===== config.mk =====
export PLATFORM = ihp-sg13g2
export DESIGN_NAME = nvcm_read_sequencer_flat
export DESIGN_NICKNAME = d
export VERILOG_FILES = /design/src/rtl/nvcm_seq_pkg.sv /design/src/rtl/nvcm_read_sequencer_if.sv /design/src/rtl/nvcm_addr_gen.sv /design/src/rtl/nvcm_read_sequencer.sv /design/src/flat_wrapper.sv
export SDC_FILE = /design/constraint.sdc
export NUM_CORES = 1
export LEC_CHECK = 0
export CAP_MARGIN = 10
export CORE_MARGIN = 24
export CORE_UTILIZATION = 45
export CTS_BUF_LIST = sg13g2_buf_4 sg13g2_buf_8 sg13g2_buf_16
export CTS_CLUSTER_DIAMETER = 200
export DETAILED_ROUTE_END_ITERATION = 8
export DONT_BUFFER_PORTS = 1
export HOLD_SLACK_MARGIN = 0.06
export PLACE_DENSITY = 0.64
export SETUP_SLACK_MARGIN = 0.5
export SLEW_MARGIN = 20
export SYNTH_ARGS = -nofsm -noshare
export SYNTH_HDL_FRONTEND = slang
export SYNTH_SLANG_ARGS = --single-unit

===== constraint.sdc =====
create_clock -name clk -period 1.62 [get_ports clk]
set_input_delay 0.243 -clock clk [delete_from_list [all_inputs] [get_ports clk]]
set_output_delay 0.243 -clock clk [all_outputs]
set_load 0.005 [all_outputs]

===== src/rtl/nvcm_seq_pkg.sv =====
// Shared types and default geometry/timing for the NVCM read sequencer.
// The defaults describe the 1F array and its read timing.
package nvcm_seq_pkg;

    typedef enum logic [2:0] {
        IDLE   = 3'd0,
        EN     = 3'd1,
        PUMP   = 3'd2,
        ADDR   = 3'd3,
        READ   = 3'd4,
        SAMPLE = 3'd5,
        OUT    = 3'd6,
        DISCH  = 3'd7
    } seq_state_t;

    localparam int DEF_ROW_W  = 9;
    localparam int DEF_COL_W  = 12;
    localparam int DEF_DATA_W = 9;
    localparam int DEF_LEN_W  = 16;

    localparam int unsigned DEF_MAX_ROW = 32'd303;
    localparam int unsigned DEF_MAX_COL = 32'd1023;

    localparam int DEF_T_EN   = 8;
    localparam int DEF_T_PUMP = 32;
    localparam int DEF_T_RD   = 4;

    // The discharge phase has a fixed length, independent of the array timing.
    localparam int DISCH_CYCLES = 2;

    function automatic int max3(input int a, input int b, input int c);
        int m;
        m = (a > b) ? a : b;
        return (m > c) ? m : c;
    endfunction

endpackage


===== src/rtl/nvcm_read_sequencer_if.sv =====
// Request channel (load control -> sequencer) and word stream (sequencer -> bitstream consumer).
interface nvcm_read_sequencer_if
    import nvcm_seq_pkg::*;
#(
    parameter int ROW_W  = DEF_ROW_W,
    parameter int COL_W  = DEF_COL_W,
    parameter int DATA_W = DEF_DATA_W,
    parameter int LEN_W  = DEF_LEN_W
);
    logic              req_valid;
    logic              req_ready;
    logic [ROW_W-1:0]  req_row;
    logic [COL_W-1:0]  req_col;
    logic [LEN_W-1:0]  req_len;
    logic [DATA_W-1:0] dout_data;
    logic              dout_valid;
    logic              dout_ready;

    modport master (
        output req_valid, req_row, req_col, req_len, dout_ready,
        input  req_ready, dout_data, dout_valid
    );

    modport slave (
        input  req_valid, req_row, req_col, req_len, dout_ready,
        output req_ready, dout_data, dout_valid
    );
endinterface


===== src/rtl/nvcm_addr_gen.sv =====
// Loadable row/column counter. The column wraps into the next row; at_end flags
// that the next advance would run past the last row, and such an advance is refused.
module nvcm_addr_gen
    import nvcm_seq_pkg::*;
#(
    parameter int          ROW_W   = DEF_ROW_W,
    parameter int          COL_W   = DEF_COL_W,
    parameter int unsigned MAX_ROW = DEF_MAX_ROW,
    parameter int unsigned MAX_COL = DEF_MAX_COL
) (
    input  logic             clk,
    input  logic             rst,
    input  logic             load,
    input  logic [ROW_W-1:0] load_row,
    input  logic [COL_W-1:0] load_col,
    input  logic             adv,
    output logic [ROW_W-1:0] row,
    output logic [COL_W-1:0] col,
    output logic             at_end
);
    localparam logic [ROW_W-1:0] LAST_ROW = ROW_W'(MAX_ROW);
    localparam logic [COL_W-1:0] LAST_COL = COL_W'(MAX_COL);

    logic [ROW_W-1:0] row_r;
    logic [ROW_W-1:0] row_next_s;
    logic [COL_W-1:0] col_r;
    logic [COL_W-1:0] col_next_s;

    assign at_end = (row_r == LAST_ROW) && (col_r == LAST_COL);
    assign row    = row_r;
    assign col    = col_r;

    // Next address: load wins over advance.
    always_comb begin
        row_next_s = row_r;
        col_next_s = col_r;
        if (load) begin
            row_next_s = load_row;
            col_next_s = load_col;
        end else if (adv && !at_end) begin
            if (col_r == LAST_COL) begin
                col_next_s = {COL_W{1'b0}};
                row_next_s = row_r + ROW_W'(1);
            end else begin
                col_next_s = col_r + COL_W'(1);
            end
        end else begin
            row_next_s = row_r;
            col_next_s = col_r;
        end
    end

    // Address registers.
    always_ff @(posedge clk) begin
        if (rst) begin
            row_r <= {ROW_W{1'b0}};
            col_r <= {COL_W{1'b0}};
        end else begin
            row_r <= row_next_s;
            col_r <= col_next_s;
        end
    end
endmodule


===== src/rtl/nvcm_read_sequencer.sv =====
// NVCM burst read sequencer: array power-up, pump settle, per-word address/read/sample
// timing and hand-off of captured words to the bitstream consumer.
module nvcm_read_sequencer
    import nvcm_seq_pkg::*;
#(
    parameter int          ROW_W   = DEF_ROW_W,
    parameter int          COL_W   = DEF_COL_W,
    parameter int          DATA_W  = DEF_DATA_W,
    parameter int          LEN_W   = DEF_LEN_W,
    parameter int unsigned MAX_COL = DEF_MAX_COL,
    parameter int unsigned MAX_ROW = DEF_MAX_ROW,
    parameter int          T_EN    = DEF_T_EN,
    parameter int          T_PUMP  = DEF_T_PUMP,
    parameter int          T_RD    = DEF_T_RD
) (
    input  logic                  clk,
    input  logic                  rst,
    nvcm_read_sequencer_if.slave  bus,
    input  logic                  abort,
    output logic                  fsm_nvcmen,
    output logic                  fsm_pumpen,
    output logic                  fsm_rd,
    output logic                  fsm_sample,
    output logic [ROW_W-1:0]      fsm_rowadd,
    output logic [COL_W-1:0]      fsm_coladd,
    input  logic [DATA_W-1:0]     nv_dataout,
    output logic                  busy,
    output logic                  done,
    output logic                  err
);
    localparam int TMR_MAX = max3(T_EN, T_PUMP, max3(T_RD, DISCH_CYCLES, 1));
    localparam int TMR_W   = $clog2(TMR_MAX + 1);

    seq_state_t        state_r, state_next_s;
    logic [TMR_W-1:0]  timer_r, timer_next_s;
    logic [LEN_W-1:0]  len_r, len_next_s;
    logic [DATA_W-1:0] dout_data_r, dout_data_next_s;
    logic              err_r, err_next_s;
    logic              done_r, done_next_s;
    logic              dout_valid_r;
    logic              req_ready_r, busy_r;
    logic              nvcmen_r, pumpen_r, rd_r, sample_r;
    logic              load_s, adv_s, at_end_s, bad_req_s;

    nvcm_addr_gen #(
        .ROW_W   (ROW_W),
        .COL_W   (COL_W),
        .MAX_ROW (MAX_ROW),
        .MAX_COL (MAX_COL)
    ) u_addr_gen (
        .clk      (clk),
        .rst      (rst),
        .load     (load_s),
        .load_row (bus.req_row),
        .load_col (bus.req_col),
        .adv      (adv_s),
        .row      (fsm_rowadd),
        .col      (fsm_coladd),
        .at_end   (at_end_s)
    );

    assign bad_req_s = (bus.req_row > ROW_W'(MAX_ROW)) || (bus.req_col > COL_W'(MAX_COL));

    // Next-state, counters and captured data.
    always_comb begin
        state_next_s     = state_r;
        len_next_s       = len_r;
        err_next_s       = err_r;
        done_next_s      = 1'b0;
        dout_data_next_s = dout_data_r;
        load_s           = 1'b0;
        adv_s            = 1'b0;
        case (state_r)
            IDLE: begin
                if (bus.req_valid && bad_req_s) begin
                    err_next_s  = 1'b1;
                    done_next_s = 1'b1;
                end else if (bus.req_valid) begin
                    load_s       = 1'b1;
                    len_next_s   = bus.req_len;
                    err_next_s   = 1'b0;
                    state_next_s = EN;
                end else begin
                    state_next_s = IDLE;
                end
            end
            EN: begin
                if (abort)                             state_next_s = DISCH;
                else if (timer_r == TMR_W'(T_EN - 1))  state_next_s = PUMP;
                else                                   state_next_s = EN;
            end
            PUMP: begin
                if (abort)                               state_next_s = DISCH;
                else if (timer_r == TMR_W'(T_PUMP - 1))  state_next_s = ADDR;
                else                                     state_next_s = PUMP;
            end
            ADDR: begin
                state_next_s = abort ? DISCH : READ;
            end
            READ: begin
                if (abort)                             state_next_s = DISCH;
                else if (timer_r == TMR_W'(T_RD - 1))  state_next_s = SAMPLE;
                else                                   state_next_s = READ;
            end
            SAMPLE: begin
                if (abort) begin
                    state_next_s = DISCH;
                end else begin
                    dout_data_next_s = nv_dataout;
                    state_next_s     = OUT;
                end
            end
            OUT: begin
                // Abort drops the held word even if the consumer is accepting it.
                if (abort) begin
                    state_next_s = DISCH;
                end else if (bus.dout_ready && (len_r == {LEN_W{1'b0}})) begin
                    state_next_s = DISCH;
                end else if (bus.dout_ready && at_end_s) begin
                    err_next_s   = 1'b1;
                    state_next_s = DISCH;
                end else if (bus.dout_ready) begin
                    len_next_s   = len_r - LEN_W'(1);
                    adv_s        = 1'b1;
                    state_next_s = ADDR;
                end else begin
                    state_next_s = OUT;
                end
            end
            DISCH: begin
                if (timer_r == TMR_W'(DISCH_CYCLES - 1)) begin
                    state_next_s = IDLE;
                    done_next_s  = 1'b1;
                end else begin
                    state_next_s = DISCH;
                end
            end
            default: begin
                state_next_s = IDLE;
            end
        endcase
    end

    // Phase timer: restarts on every state change and only runs in timed states.
    always_comb begin
        timer_next_s = {TMR_W{1'b0}};
        if ((state_next_s == state_r) &&
            ((state_r == EN) || (state_r == PUMP) || (state_r == READ) || (state_r == DISCH))) begin
            timer_next_s = timer_r + TMR_W'(1);
        end else begin
            timer_next_s = {TMR_W{1'b0}};
        end
    end

    // State, counters and outputs; strobes are decoded from the next state so they align with it.
    always_ff @(posedge clk) begin
        if (rst) begin
            state_r      <= IDLE;
            timer_r      <= {TMR_W{1'b0}};
            len_r        <= {LEN_W{1'b0}};
            dout_data_r  <= {DATA_W{1'b0}};
            dout_valid_r <= 1'b0;
            err_r        <= 1'b0;
            done_r       <= 1'b0;
            req_ready_r  <= 1'b1;
            busy_r       <= 1'b0;
            nvcmen_r     <= 1'b0;
            pumpen_r     <= 1'b0;
            rd_r         <= 1'b0;
            sample_r     <= 1'b0;
        end else begin
            state_r      <= state_next_s;
            timer_r      <= timer_next_s;
            len_r        <= len_next_s;
            dout_data_r  <= dout_data_next_s;
            dout_valid_r <= (state_next_s == OUT);
            err_r        <= err_next_s;
            done_r       <= done_next_s;
            req_ready_r  <= (state_next_s == IDLE);
            busy_r       <= (state_next_s != IDLE);
            nvcmen_r     <= (state_next_s != IDLE);
            pumpen_r     <= (state_next_s == PUMP) || (state_next_s == ADDR) || (state_next_s == READ) ||
                            (state_next_s == SAMPLE) || (state_next_s == OUT);
            rd_r         <= (state_next_s == READ) || (state_next_s == SAMPLE);
            sample_r     <= (state_next_s == SAMPLE);
        end
    end

    assign bus.req_ready  = req_ready_r;
    assign bus.dout_data  = dout_data_r;
    assign bus.dout_valid = dout_valid_r & ~abort;
    assign fsm_nvcmen     = nvcmen_r;
    assign fsm_pumpen     = pumpen_r;
    assign fsm_rd         = rd_r;
    assign fsm_sample     = sample_r;
    assign busy           = busy_r;
    assign done           = done_r;
    assign err            = err_r;
endmodule


===== src/flat_wrapper.sv =====
// flat-port wrapper written by rule: the top's interface ports become plain ports
module nvcm_read_sequencer_flat import nvcm_seq_pkg::*;
#(
    parameter int          ROW_W   = DEF_ROW_W,
    parameter int          COL_W   = DEF_COL_W,
    parameter int          DATA_W  = DEF_DATA_W,
    parameter int          LEN_W   = DEF_LEN_W,
    parameter int unsigned MAX_COL = DEF_MAX_COL,
    parameter int unsigned MAX_ROW = DEF_MAX_ROW,
    parameter int          T_EN    = DEF_T_EN,
    parameter int          T_PUMP  = DEF_T_PUMP,
    parameter int          T_RD    = DEF_T_RD
)
  (clk, rst, abort, fsm_nvcmen, fsm_pumpen, fsm_rd, fsm_sample, fsm_rowadd, fsm_coladd, nv_dataout, busy, done, err, bus_req_valid, bus_req_row, bus_req_col, bus_req_len, bus_dout_ready, bus_req_ready, bus_dout_data, bus_dout_valid);
  nvcm_read_sequencer_if #(.ROW_W(ROW_W), .COL_W(COL_W), .DATA_W(DATA_W), .LEN_W(LEN_W)) bus_i ();
  input  logic clk;
  input  logic rst;
  input  logic abort;
  output logic fsm_nvcmen;
  output logic fsm_pumpen;
  output logic fsm_rd;
  output logic fsm_sample;
  output logic [ROW_W-1:0] fsm_rowadd;
  output logic [COL_W-1:0] fsm_coladd;
  input  logic [DATA_W-1:0] nv_dataout;
  output logic busy;
  output logic done;
  output logic err;
  input wire logic [$bits(bus_i.req_valid)-1:0] bus_req_valid;
  input wire logic [$bits(bus_i.req_row)-1:0] bus_req_row;
  input wire logic [$bits(bus_i.req_col)-1:0] bus_req_col;
  input wire logic [$bits(bus_i.req_len)-1:0] bus_req_len;
  input wire logic [$bits(bus_i.dout_ready)-1:0] bus_dout_ready;
  output wire logic [$bits(bus_i.req_ready)-1:0] bus_req_ready;
  output wire logic [$bits(bus_i.dout_data)-1:0] bus_dout_data;
  output wire logic [$bits(bus_i.dout_valid)-1:0] bus_dout_valid;
  assign bus_i.req_valid = bus_req_valid;
  assign bus_i.req_row = bus_req_row;
  assign bus_i.req_col = bus_req_col;
  assign bus_i.req_len = bus_req_len;
  assign bus_i.dout_ready = bus_dout_ready;
  assign bus_req_ready = bus_i.req_ready;
  assign bus_dout_data = bus_i.dout_data;
  assign bus_dout_valid = bus_i.dout_valid;
  nvcm_read_sequencer #(.ROW_W(ROW_W), .COL_W(COL_W), .DATA_W(DATA_W), .LEN_W(LEN_W), .MAX_COL(MAX_COL), .MAX_ROW(MAX_ROW), .T_EN(T_EN), .T_PUMP(T_PUMP), .T_RD(T_RD)) u_core (.clk(clk), .rst(rst), .bus(bus_i), .abort(abort), .fsm_nvcmen(fsm_nvcmen), .fsm_pumpen(fsm_pumpen), .fsm_rd(fsm_rd), .fsm_sample(fsm_sample), .fsm_rowadd(fsm_rowadd), .fsm_coladd(fsm_coladd), .nv_dataout(nv_dataout), .busy(busy), .done(done), .err(err));
endmodule

# Word level (Yosys, flattened, before mapping)
# Index checks and enable logic that the tools add are counted.
# W data, S select, Z words.
[word_totals] output_inout_bits=39 register_bits=63 inputBits=51
[op_classes] addsub=4 bitwise_logic=3 eq_ne=27 reduce_logical=28 muxes=46 magnitude_cmp=2
[op_table] op="$mux W16" count=6
[op_table] op="$mux W12" count=3
[op_table] op="$pmux W16 S2" count=1
[op_table] op="$mux W3" count=9
[op_table] op="$mux W9" count=3
[op_table] op="$pmux W3 S8" count=1
[op_table] op="$eq A3 B3 Y1 const B" count=7
[op_table] op="$mux W1" count=19
[op_table] op="$logic_not A16 Y1" count=1
[op_table] op="$sub A16 B1 Y16 const B" count=1
[op_table] op="$add A12 B1 Y12 const B" count=1
[op_table] op="$eq A12 B10 Y1 const B" count=1
[op_table] op="$eq A3 B2 Y1 const B" count=4
[op_table] op="$gt A12 B10 Y1 const B" count=1
[op_table] op="$ne A2 B2 Y1 const B" count=6
[op_table] op="$add A9 B1 Y9 const B" count=1
[op_table] op="$eq A9 B9 Y1 const B" count=1
[op_table] op="$gt A9 B9 Y1 const B" count=1
[op_table] op="$logic_or A1 B1 Y1" count=9
[op_table] op="$reduce_and A7 Y1" count=1
[op_table] op="$add A6 B1 Y6 const B" count=1
[op_table] op="$eq A6 B1 Y1 const B" count=1
[op_table] op="$eq A6 B2 Y1 const B" count=1
[op_table] op="$eq A6 B3 Y1 const B" count=1
[op_table] op="other kinds (17)" count=29

# Logic depth before layout (Yosys ltp)
# Gate-level depths: netlist of run 1.
[logic_depth] word_depth=12 depth_mapped=10 depth_no_buf=6

# Hierarchy
# A second synthesis of run 1 with hierarchy kept.
[hier_totals] cells_unflattened=473 area_unflattened_um2=7074.1
[modules_own_cells] mod="nvcm_read_sequencer" instances=1 cells_per_inst=301 area_each_um2=4575.7 seq_area_each_um2=2057.5
[modules_own_cells] mod="nvcm_addr_gen" instances=1 cells_per_inst=172 area_each_um2=2498.4 seq_area_each_um2=1028.8

# Worst setup path before layout of run 1
# No wires, ideal clock.
[synth_path] path_type="register -> register" startpoint="register u_core.len_r[0]" endpoint="register u_core.len_r[5]" setup_slack_ns=0.109 setup_time_ns=0.124 arrival_ns=1.387 path_stages_with_launch=11 path_cell_list="dfrbpq_1 buf_8 or4_1 buf_4 nor4_2 a21o_2 buf_8 o21ai_1 buf_4 a221oi_1 nor2_1"
[synth_via] elab_chain_cells=6 elab_cells_between_ends=10 cone_classes="1 x add/sub; 1 x eq/ne; 5 x mux; 3 x reduce/logical"
[synth_rtl] element="start: declaration" line="nvcm_read_sequencer.sv:36" source="logic [LEN_W-1:0] len_r, len_next_s;"
[synth_rtl] element="start signal: assignment" line="nvcm_read_sequencer.sv:160" source="len_r <= {LEN_W{1'b0}};"
[synth_rtl] element="start signal: assignment" line="nvcm_read_sequencer.sv:174" source="len_r <= len_next_s;"
[synth_rtl] element="$sub A16 B1 Y16" line="nvcm_read_sequencer.sv:123" source="len_next_s = len_r - LEN_W'(1);"
[synth_rtl] element="$mux W16" line="nvcm_read_sequencer.sv:122" source="end else if (bus.dout_ready) begin"
[synth_rtl] element="$mux W16" line="nvcm_read_sequencer.sv:119" source="end else if (bus.dout_ready && at_end_s) begin"
[synth_rtl] element="$mux W16" line="nvcm_read_sequencer.sv:117" source="end else if (bus.dout_ready && (len_r == {LEN_W{1'b0}})) begin"
[synth_rtl] element="$mux W16" line="nvcm_read_sequencer.sv:115" source="if (abort) begin"
[synth_rtl] element="$pmux W16 S2" line="nvcm_read_sequencer.sv:73" source="case (state_r)"
# Several ways; a longest one is shown, not always the timed one. The select of a mux whose other input is x is not followed.
# A chain may end at the register's enable or synchronous reset.

# Final worst setup path of run 1
[layout_path] startpoint="register u_core.len_r[11]" endpoint="register u_core.u_addr_gen.col_r[8], in the netlist u_core.u_addr_gen.col[8]"
[layout_via] elab_chain_cells=7
[layout_rtl] element="$logic_not A16 Y1" line="nvcm_read_sequencer.sv:117"
[layout_rtl] element="$logic_and A1 B1 Y1" line="nvcm_read_sequencer.sv:117"
[layout_rtl] element="$mux W1" line="nvcm_read_sequencer.sv:117"
[layout_rtl] element="$mux W1" line="nvcm_read_sequencer.sv:115"
[layout_rtl] element="$mux W1" line="nvcm_read_sequencer.sv:73"
[layout_rtl] element="$logic_and A1 B1 Y1" line="nvcm_addr_gen.sv:40" source="end else if (adv && !at_end) begin"
[layout_rtl] element="$reduce_bool A2 Y1 (no line)"
[layout_rtl] element="end signal: assignment" line="nvcm_addr_gen.sv:57" source="col_r <= {COL_W{1'b0}};"
[layout_rtl] element="end signal: assignment" line="nvcm_addr_gen.sv:60" source="col_r <= col_next_s;"
[layout_rtl] element="end: declaration" line="nvcm_addr_gen.sv:26" source="logic [COL_W-1:0] col_r;"
# Every way passes these cells.

==> results of run 1 <==
## report_power, final
group | switching, mW | internal (mW) | total, mW
Sequential | 0.109 | 2.38 | 2.49
Combinational | 0.660 | 0.544 | 1.20
Clock | 0.572 | 1.51 | 2.08
## repair_timing
| item | in CTS | in global routing |
|---|---|---|
| hold endpoints to repair | 49 | 30 |
| pin swaps | 72 | 58 |
| setup endpoints to repair | 53 | 54 |
| setup buffers | 60 | 12 |
| cloned | 0 | 0 |
| gates resized for setup | 93 | 24 |
## critical path: stages, from the launching register on
cell and delay [ns]:
dfrbpq_1 0.20, or3_1 0.19, nor4_2 0.20, buf_4 0.16
a21oi_2 0.11, buf_8 0.12, nand4_1 0.05, xor2_1 0.13
a21oi_1 0.07
## cell usage in the layout (no fill, tap or decap), types with 8 or more instances in the layout
| master | synthesis | layout |
|---|---|---|
| a221oi_1 | 8 | 8 |
| nand2_1 | 43 | 39 |
| a21oi_1 | 47 | 41 |
| nor3_1 | 28 | 14 |
| o21ai_1 | 44 | 44 |
| a21oi_2 | 2 | 8 |
| dfrbpq_1 | 63 | 37 |
| and2_1 | 16 | 13 |
| nor3_2 | 0 | 14 |
| nor2_1 | 34 | 23 |
| buf_16 | 0 | 18 |
| buf_2 | 0 | 21 |
| dfrbpq_2 | 0 | 26 |
| nor2_2 | 1 | 12 |
| xnor2_1 | 14 | 14 |
| buf_1 | 34 | 78 |
| nand4_1 | 14 | 14 |
| tiehi | 1 | 63 |
| buf_8 | 4 | 9 |
| dlygate4sd3_1 | 0 | 25 |
| nor4_2 | 2 | 8 |
| inv_1 | 15 | 16 |
| or2_1 | 10 | 10 |
| nand3_1 | 28 | 28 |
## area by class of cell
| class | count | area [um^2] | area share [%] |
|---|---|---|---|
| Inverter | 15 | 81.65 | 0.8411 |
| Tie cell | 63 | 457.2 | 4.710 |
| Clock buffer | 17 | 740.3 | 7.626 |
| Multi-Input combinational cell | 355 | 3734 | 38.47 |
| Sequential cell | 63 | 3133 | 32.28 |
| Clock inverter | 1 | 5.443 | 0.05607 |
| Timing Repair Buffer | 141 | 1555 | 16.02 |
## routing by layer
layer | track usage, % | vias up
Metal1 | - | 2017
Metal2 | 19.86 | 1780
Metal3 | 11.63 | 142
Metal4 | 0.1310 | 2
Metal5 | 0 | -
## registers in the layout (all words and copies together), names as in the netlist, 3 cells and up
signal and count:
u_core.bus.dout_data 9, u_core.u_addr_gen.row 9, u_core.state_r 3, u_core.u_addr_gen.col 12, u_core.timer_r 6, u_core.len_r 16
## logic make-up (layout without fill, tap and decap cells)
| group | after synthesis | after routing |
|---|---|---|
| simple gates | 218 | 218 |
| compound gates | 113 | 113 |
| flops | 63 | 63 |
| buf+inv | 57 | 174 |
| xor+xnor | 21 | 21 |
| mux | 3 | 3 |
| other cells | 1 | 63 |
## worst min path at each step
stage / cells after the start / endpoint / slack, ns / startpoint
after CTS: 1 / u_core.state_r[0] / -0.15 / rst
after global placement: 2 / u_core.len_r[12] / 0.29 / u_core.len_r[12]
after global routing: 1 / u_core.u_addr_gen.col[0] / -0.19 / rst
after detailed placement: 2 / u_core.bus.dout_data[2] / 0.31 / u_core.bus.dout_data[2]
after floorplan: 2 / u_core.len_r[12] / 0.28 / u_core.len_r[12]
final: 1 / u_core.u_addr_gen.col[0] / -0.16 / rst
## through the flow
stage                     cells  util [%]
final                       655     64.30
after global routing        655     64.30
after CTS                   643     62.74
after detailed placement    540     49.30
after global placement      540     49.30
after floorplan             538         -
## synth_stat cells (3+ instances only)
cell      count  area, um^2
a21o_1        6       76.20
a21oi_1      47       426.4
a221oi_1      8       116.1
a22oi_1       5       54.24
and2_1       16       145.2
and3_1        7       88.91
and4_1        4       58.06
buf_1        34       246.8
buf_4         4       58.06
buf_8         4       94.35
dfrbpq_1     63        3086
inv_1        15       81.65
mux2_1        3       54.43
nand2_1      43       312.1
nand2b_1      6       54.43
nand3_1      28       254.0
nand3b_1      3       38.10
nand4_1      14       152.4
nor2_1       34       246.8
nor2b_1       6       54.43
nor3_1       28       254.0
nor4_1        8       87.09
o21ai_1      44       399.2
or2_1        10       90.72
or3_1         4       50.80
xnor2_1      14       203.2
xor2_1        7       101.6
==> flow_summary.yaml, run 1 <==
outcome:
  status: "finished, violations left"
  failed_checks: "hold timing, fanout limit"
cts:
  clockBufferDepth: 2
  cts_made_buffers: 17
  htreeDepth: 4
  clock_latency_ns: 0.45
  clk_pin_slew_ns: 0.03
  clock_sinks: 63
  ctsHoldBuffers: 25
  root_buffer: "buf_4"
  tritoncts: "built"
placed_design:
  dpl.hpwl_mm: 12.31
  pre_cts_ws_ns: 0.09927
  gp_congestion: 0.5082
  place.port_buffers: 0
  placed_area_um2: 7443
synth:
  ys.flop_type: "dfrbpq_1"
  avgSynthCellArea_um2: 14.79
  synthMuxAreaShare_pct: 0.7730
  syn_inst: 476
  yosysWarnings: 1
  synth.distinct_cells: 34
  synth_compound_area_share_pct: 15.84
  synth_xor_area_share_pct: 4.329
  synth.cell_area_um2: 7042
  seq_area_frac_synth_pct: 43.83
  synth_seq_cells: 63
  synth_comb_area_leader: "simple AND/OR/NAND/NOR gates"
  synthSimpleGateAreaFrac_pct: 28.29
global_route:
  grt_pass1_vias: 3854
  grt_pass1_wl_mm: 26.36
  grt_max_degree: 33
  antenna_found_initial: 0
  grt_remaining_overflow: 0
  grtUsageTotal_pct: 7.680
finish:
  fillers: 770
  area_growth_pct: 37.85
  final_area_um2: 9707
  nets: 707
  drive_gt1_share_pct: 20.92
  diodes: 0
sta:
  drv_fanout: 1
  worst_clock_skew_ns: 0.003086
  maxSlewHeadroom_pct: 86.99
  worstMarginPinSlew_ns: 0.3262
  slew_violations: 0
  max_freq_mhz: 738.1
  fin_crit_ns: 1.355
  final.period_utilization_pct: 83.63
  setup_tns_ns: 0
  rsz0062_at_grt: "yes"
  hold_violations: 27
  setup_viol: 0
  setup_ws_ns: 0.2652
  whs_ns: -0.1592
critical_path:
  cp.required_ns: 1.95
  endpoint_kind: "flop"
  r2r-end: "u_core.u_addr_gen.col[8]"
  crit_type: "flop to flop"
  crit_path_start_kind: "flop"
  reg2regPathDepth: 8
  rrSetupSlack_ns: 0.27
  cp-startpoint: "u_core.len_r[11]"
  worst_r2r_startpoint: "u_core.len_r[11]"
  crit_fanout: 5
  cp_data_arrival_time_ns: 1.69
  crit_end: "u_core.u_addr_gen.col[8]"
route:
  vias: 3941
  top_layer: "Metal5"
  wl_per_cell_um: 26.77
  drt_iter0_drc: 278
  drtAntennaViolNets: 0
  wirelength_mm: 17.53
  drc: 0
  metal2Wirelength_mm: 9.752
  wl_metal3_mm: 7.053
  wl_metal4_um: 723
  firstDrtPassIters: 4
  vias_per_cell: 6.017
die:
  die_h_um: 173.1
  dieArea_um2: 29960
  ios: 90
  initial_utilization_pct: 46.65
  n_tap_cell: 0
  core_area_um2: 15100
  core.rowCount: 32
  die_w_um: 173.1
worst_hold_path:
  hp-class: "input port to flop"
flow_run:
  drv_cap: 0
pwr:
  power_mw: 5.770
  ir_drop_mv: 9.886
  power.density_nw_per_um2: 594.4
  p_leak_nw: 404.7
(Power assumes the default switching activity.)
==> inputs of run 2 (changes only) <==
Settings changed: PLACE_DENSITY 0.64 to 0.61.
Clock period 1.62 ns to 1.3 ns, I/O delays scaled along.
==> run 2 against run 1 <==
Worst hold slack got worse by 0.055 ns. Clock skew grew 0.018 ns. Highest routed layer is now Metal4. Sequential share of layout area down 3.1 points. The run ends with hold timing, fanout limit, setup timing unresolved. Core utilization rose by 7.5 points.
==> flow_summary.yaml, run 2 (synthesis results as in run 1) <==
critical_path:
  crit_slowest_cell: "nor4_2"
  endpoint_kind: "flop"
  cp-startpoint: "u_core.len_r[5]"
  crit_path_start_kind: "flop"
  worst_r2r_startpoint: "u_core.len_r[5]"
  cp_cell_sequence: "or3_1 > nor4_2 > a21o_2 > buf_1 > o21ai_1 > buf_4 > a221oi_1 > nor2_1"
  slowest_delay_ns: 0.21
  crit_fanout: 6
  cp.required_ns: 1.64
  cp_data_arrival_time_ns: 1.74
  crit_type: "flop to flop"
route:
  drtAntennaViolNets: 0
  metal2Wirelength_mm: 10.18
  vias: 4076
  wl_metal4_um: 753
  wl_metal3_mm: 8.033
  drt_iter0_drc: 241
  vias_per_cell: 5.685
  wirelength_mm: 18.97
  top_layer: "Metal4"
  drc: 0
  wl_per_cell_um: 26.45
  firstDrtPassIters: 4
outcome:
  failed_checks: "hold timing, fanout limit, setup timing"
  status: "finished, violations left"
worst_hold_path:
  hp-class: "input port to flop"
  min_from: "rst"
cts:
  clock_sinks: 63
  clock_latency_ns: 0.47
  tritoncts: "built"
  clockBufferDepth: 2
  root_buffer: "buf_4"
  clk_pin_slew_ns: 0.03
  cts_made_buffers: 17
  htreeDepth: 4
finish:
  nets: 769
  drive_gt1_share_pct: 30.26
  final_cell_mix: "buf_1 (94), tiehi (63), o21ai_1 (44), dfrbpq_2 (43), buf_2 (37)"
  largest_register_ffs: 16
  diodes: 0
  max_flop_register: "u_core.len_r"
  fillers: 675
  mostFrequentLayoutCell: "buf_1"
  area_growth_pct: 53.85
die:
  ios: 90
  core_area_um2: 15100
  core.rowCount: 32
  die_h_um: 173.1
  initial_utilization_pct: 46.65
  n_tap_cell: 0
  die_w_um: 173.1
  dieArea_um2: 29960
pwr:
  power.density_nw_per_um2: 722.9
  p_leak_nw: 366.5
  ir_drop_mv: 14.39
sta:
  rsz0062_at_grt: "yes"
  fin_crit_ns: 1.394
  maxSlewHeadroom_pct: 86.69
  final.period_utilization_pct: 107.2
  drv_fanout: 1
  setup_ws_ns: -0.09354
  worst_clock_skew_ns: 0.02122
  whs_ns: -0.2143
  max_freq_mhz: 717.6
  hold_violations: 29
  slew_violations: 0
  worstMarginPinSlew_ns: 0.3336
  setup_viol: 26
global_route:
  grt_max_degree: 33
  grtUsageTotal_pct: 8.315
  grt_pass1_vias: 4147
  grt_pass1_wl_mm: 28.48
  antenna_found_initial: 0
  grt_remaining_overflow: 0
flow_run:
  drv_cap: 0
placed_design:
  gp_congestion: 0.4957
  pre_cts_ws_ns: -0.1089
  place.port_buffers: 0
  dpl.hpwl_mm: 13.38
[run 2: per-stage QoR]
step / cell area, um^2 / std cells / setup TNS, ns / power [mW] / util [%]
2_1_floorplan: 7579 / 538 / -2.444 / 3.962 / -
3_3_place_gp: 8107 / 614 / -0.1127 / 4.328 / 53.70
3_5_place_dp: 8114 / 615 / -0.6521 / 4.356 / 53.75
4_1_cts: 10490 / 700 / -0.5090 / 7.636 / 69.47
5_1_grt: 10830 / 717 / -4.851 / 8.187 / 71.77
6_report: 10830 / 717 / -1.338 / 7.831 / 71.77
[run 2: path summary, 6_finish.rpt]
| kind | end | slack, ns | cells past startpoint |
|---|---|---|---|
| hold reg to reg | u_core.bus.dout_data[1] | 0.30 | 2 |
| setup reg to reg | u_core.len_r[3] | -0.09 | 8 |
| setup / recovery | u_core.len_r[3] | -0.09 | 8 |
| hold / removal | u_core.state_r[0] | -0.21 | 1 |
[run 2: cell type report]
cell class                      instances  area, um^2  area share, %
Inverter                               15       85.28         0.7871
Clock inverter                          1       5.443        0.05024
Tie cell                               63       457.2          4.220
Sequential cell                        63        3164          29.21
Multi-Input combinational cell        355        3801          35.09
Timing Repair Buffer                  203        2580          23.82
Clock buffer                           17       740.3          6.833
[run 2: worst max-delay path, delay by kind of cell (launching register included)]
family | cells | cell delay (ns)
AO/OA/AOI/OAI | 3 | 0.45
AND/OR/NAND/NOR | 3 | 0.46
buffers and inverters | 2 | 0.19
flip-flops | 1 | 0.18
[run 2: power by group]
part	switching [mW]	internal (mW)	total, mW
registers	0.115	2.98	3.10
clock network	0.713	1.88	2.60
logic	1.00	1.14	2.14
[run 2: per-layer routing]
| layer | vias to the layer above | track usage (%) |
|---|---|---|
| Metal1 | 2137 | - |
| Metal2 | 1823 | 21.36 |
| Metal5 | - | 0 |
| Metal4 | 0 | 0 |
| Metal3 | 116 | 12.82 |
[run 2: repair_timing]
item                       CTS  global route
setup endpoints to repair  102           102
setup buffers               43            16
pin swaps                   71            61
hold endpoints to repair    60            35
hold buffers                24             1
resized for setup          168            35
==> inputs of run 3 (changes only) <==
Settings changed: PLACE_DENSITY 0.61 to 0.7.
==> run 3 against run 2 <==
Final cell count down 2.4%. Fmax is 0.96% lower. Non-clock buffer count shrank 17. Die area stayed put. Total power fell by 3.2%. Critical path depth rose by 1. Worst hold slack gained 0.0089 ns. Combinational power decreased by 11%. First-iteration DRC count up 46%. The run still ends with hold timing, fanout limit, setup timing unresolved. Global-route usage shrank 0.096 points.
==> flow_summary.yaml, run 3 (synthesis results as in run 1) <==
sta:
  worst_clock_skew_ns: 0.006747
  fin_crit_ns: 1.407
  max_freq_mhz: 710.7
  worstMarginPinSlew_ns: 0.3384
  rsz0062_at_grt: "yes"
  whs_ns: -0.2054
  maxSlewHeadroom_pct: 86.50
  hold_violations: 30
  final.period_utilization_pct: 108.2
  drv_fanout: 1
  setup_viol: 44
  slew_violations: 0
  setup_ws_ns: -0.1071
global_route:
  grt_remaining_overflow: 0
  grtUsageTotal_pct: 8.218
  grt_pass1_vias: 4073
  grt_pass1_wl_mm: 28.17
  antenna_found_initial: 0
  grt_max_degree: 33
route:
  vias: 4289
  drtAntennaViolNets: 0
  drt_iter0_drc: 351
  firstDrtPassIters: 4
  drc: 0
  wirelength_mm: 19.63
  wl_per_cell_um: 28.05
  vias_per_cell: 6.127
critical_path:
  cp-startpoint: "u_core.len_r[10]"
  rrSetupSlack_ns: -0.11
  cp_data_arrival_time_ns: 1.74
  endpoint_kind: "flop"
  crit_fanout: 5
  reg2regPathDepth: 9
  worst_r2r_startpoint: "u_core.len_r[10]"
  cp.required_ns: 1.63
  crit_end: "u_core.u_addr_gen.row[5]"
  r2r-end: "u_core.u_addr_gen.row[5]"
  crit_type: "flop to flop"
  crit_path_start_kind: "flop"
placed_design:
  gp_congestion: 0.4963
  place.port_buffers: 0
  dpl.hpwl_mm: 13.56
cts:
  clock_latency_ns: 0.46
  clockBufferDepth: 2
  root_buffer: "buf_4"
  cts_made_buffers: 17
  htreeDepth: 4
  clock_sinks: 63
  ctsHoldBuffers: 23
  tritoncts: "built"
  clk_pin_slew_ns: 0.03
finish:
  largest_register_ffs: 16
  drive_gt1_share_pct: 26.57
  diodes: 0
  final_cell_mix: "buf_1 (101), tiehi (63), o21ai_1 (44), dfrbpq_2 (41), a21oi_1 (35)"
  max_flop_register: "u_core.len_r"
  nets: 752
  mostFrequentLayoutCell: "buf_1"
  area_growth_pct: 47.64
flow_run:
  drv_cap: 0
pwr:
  power.density_nw_per_um2: 729.2
  power_mw: 7.581
  p_leak_nw: 390.0
  ir_drop_mv: 16.05
worst_hold_path:
  hp-class: "input port to flop"
die:
  n_tap_cell: 0
  core.rowCount: 32
  core_area_um2: 15100
  die_w_um: 173.1
  ios: 90
  initial_utilization_pct: 46.65
  die_h_um: 173.1
  dieArea_um2: 29960
outcome:
  status: "finished, violations left"
  failed_checks: "hold timing, fanout limit, setup timing"
-- run 3: routing by layer --
metal	wire (um)	part of all wire (%)	vias up	track usage, %
Metal2	10590	54	1948	21.91
Metal1	-	-	2106	-
Metal4	1448	7.4	0	0.1893
Metal3	7591	39	235	11.90
Metal5	0	0	-	0
-- run 3: worst min-delay path by stage --
| stage | start | to | cells after the start |
|---|---|---|---|
| floorplan | u_core.len_r[12] | u_core.len_r[12] | 2 |
| global placement | rst | u_core.len_r[15] | 1 |
| detailed placement | rst | u_core.state_r[0] | 1 |
| CTS | rst | u_core.u_addr_gen.col[0] | 1 |
| global route | rst | u_core.done | 1 |
| finish | rst | u_core.done | 1 |
-- run 3: area by class of cell --
class | count | area, um^2
Fill cell | 666 | 4699
Timing Repair Buffer | 186 | 2175
Sequential cell | 63 | 3161
Inverter | 15 | 81.65
Tie cell | 63 | 457.2
Multi-Input combinational cell | 355 | 3776
Clock inverter | 1 | 5.443
Clock buffer | 17 | 740.3
-- run 3: critical path, cell delays in order (launching register included) --
cell and delay, ns:
dfrbpq_1 0.18, or3_1 0.18, nor4_2 0.21, buf_2 0.15
a21oi_2 0.12, buf_4 0.13, buf_8 0.08, nand3_1 0.05
nor2b_1 0.11, o21ai_1 0.08
-- run 3: repair_timing --
action / CTS / global route
endpoints found under the hold margin: 61 / 31
setup endpoints to repair: 102 / 102
pin swaps: 47 / 27
resized for setup: 134 / 38
setup buffers: 26 / 20
-- run 3: where the power goes --
group,total (mW),internal (mW),switching (mW)
Clock,2.59,1.88,0.713
Combinational,1.90,0.931,0.965
Sequential,3.09,2.98,0.112
Total,7.58,5.79,1.79
-- run 3: through the flow --
stage | area, um^2 | utilization [%] | TNS [ns] | setup WS [ns] | std cells
after global routing | 10400 | 68.87 | -5.837 | -0.1998 | 700
after global placement | 8056 | 53.37 | -0.1009 | -0.05096 | 613
final | 10400 | 68.87 | -2.307 | -0.1071 | 700
after CTS | 9992 | 66.19 | -0.4662 | -0.04894 | 680
after detailed placement | 8056 | 53.37 | -0.4317 | -0.08794 | 613
after floorplan | 7579 | - | -2.444 | -0.1597 | 538
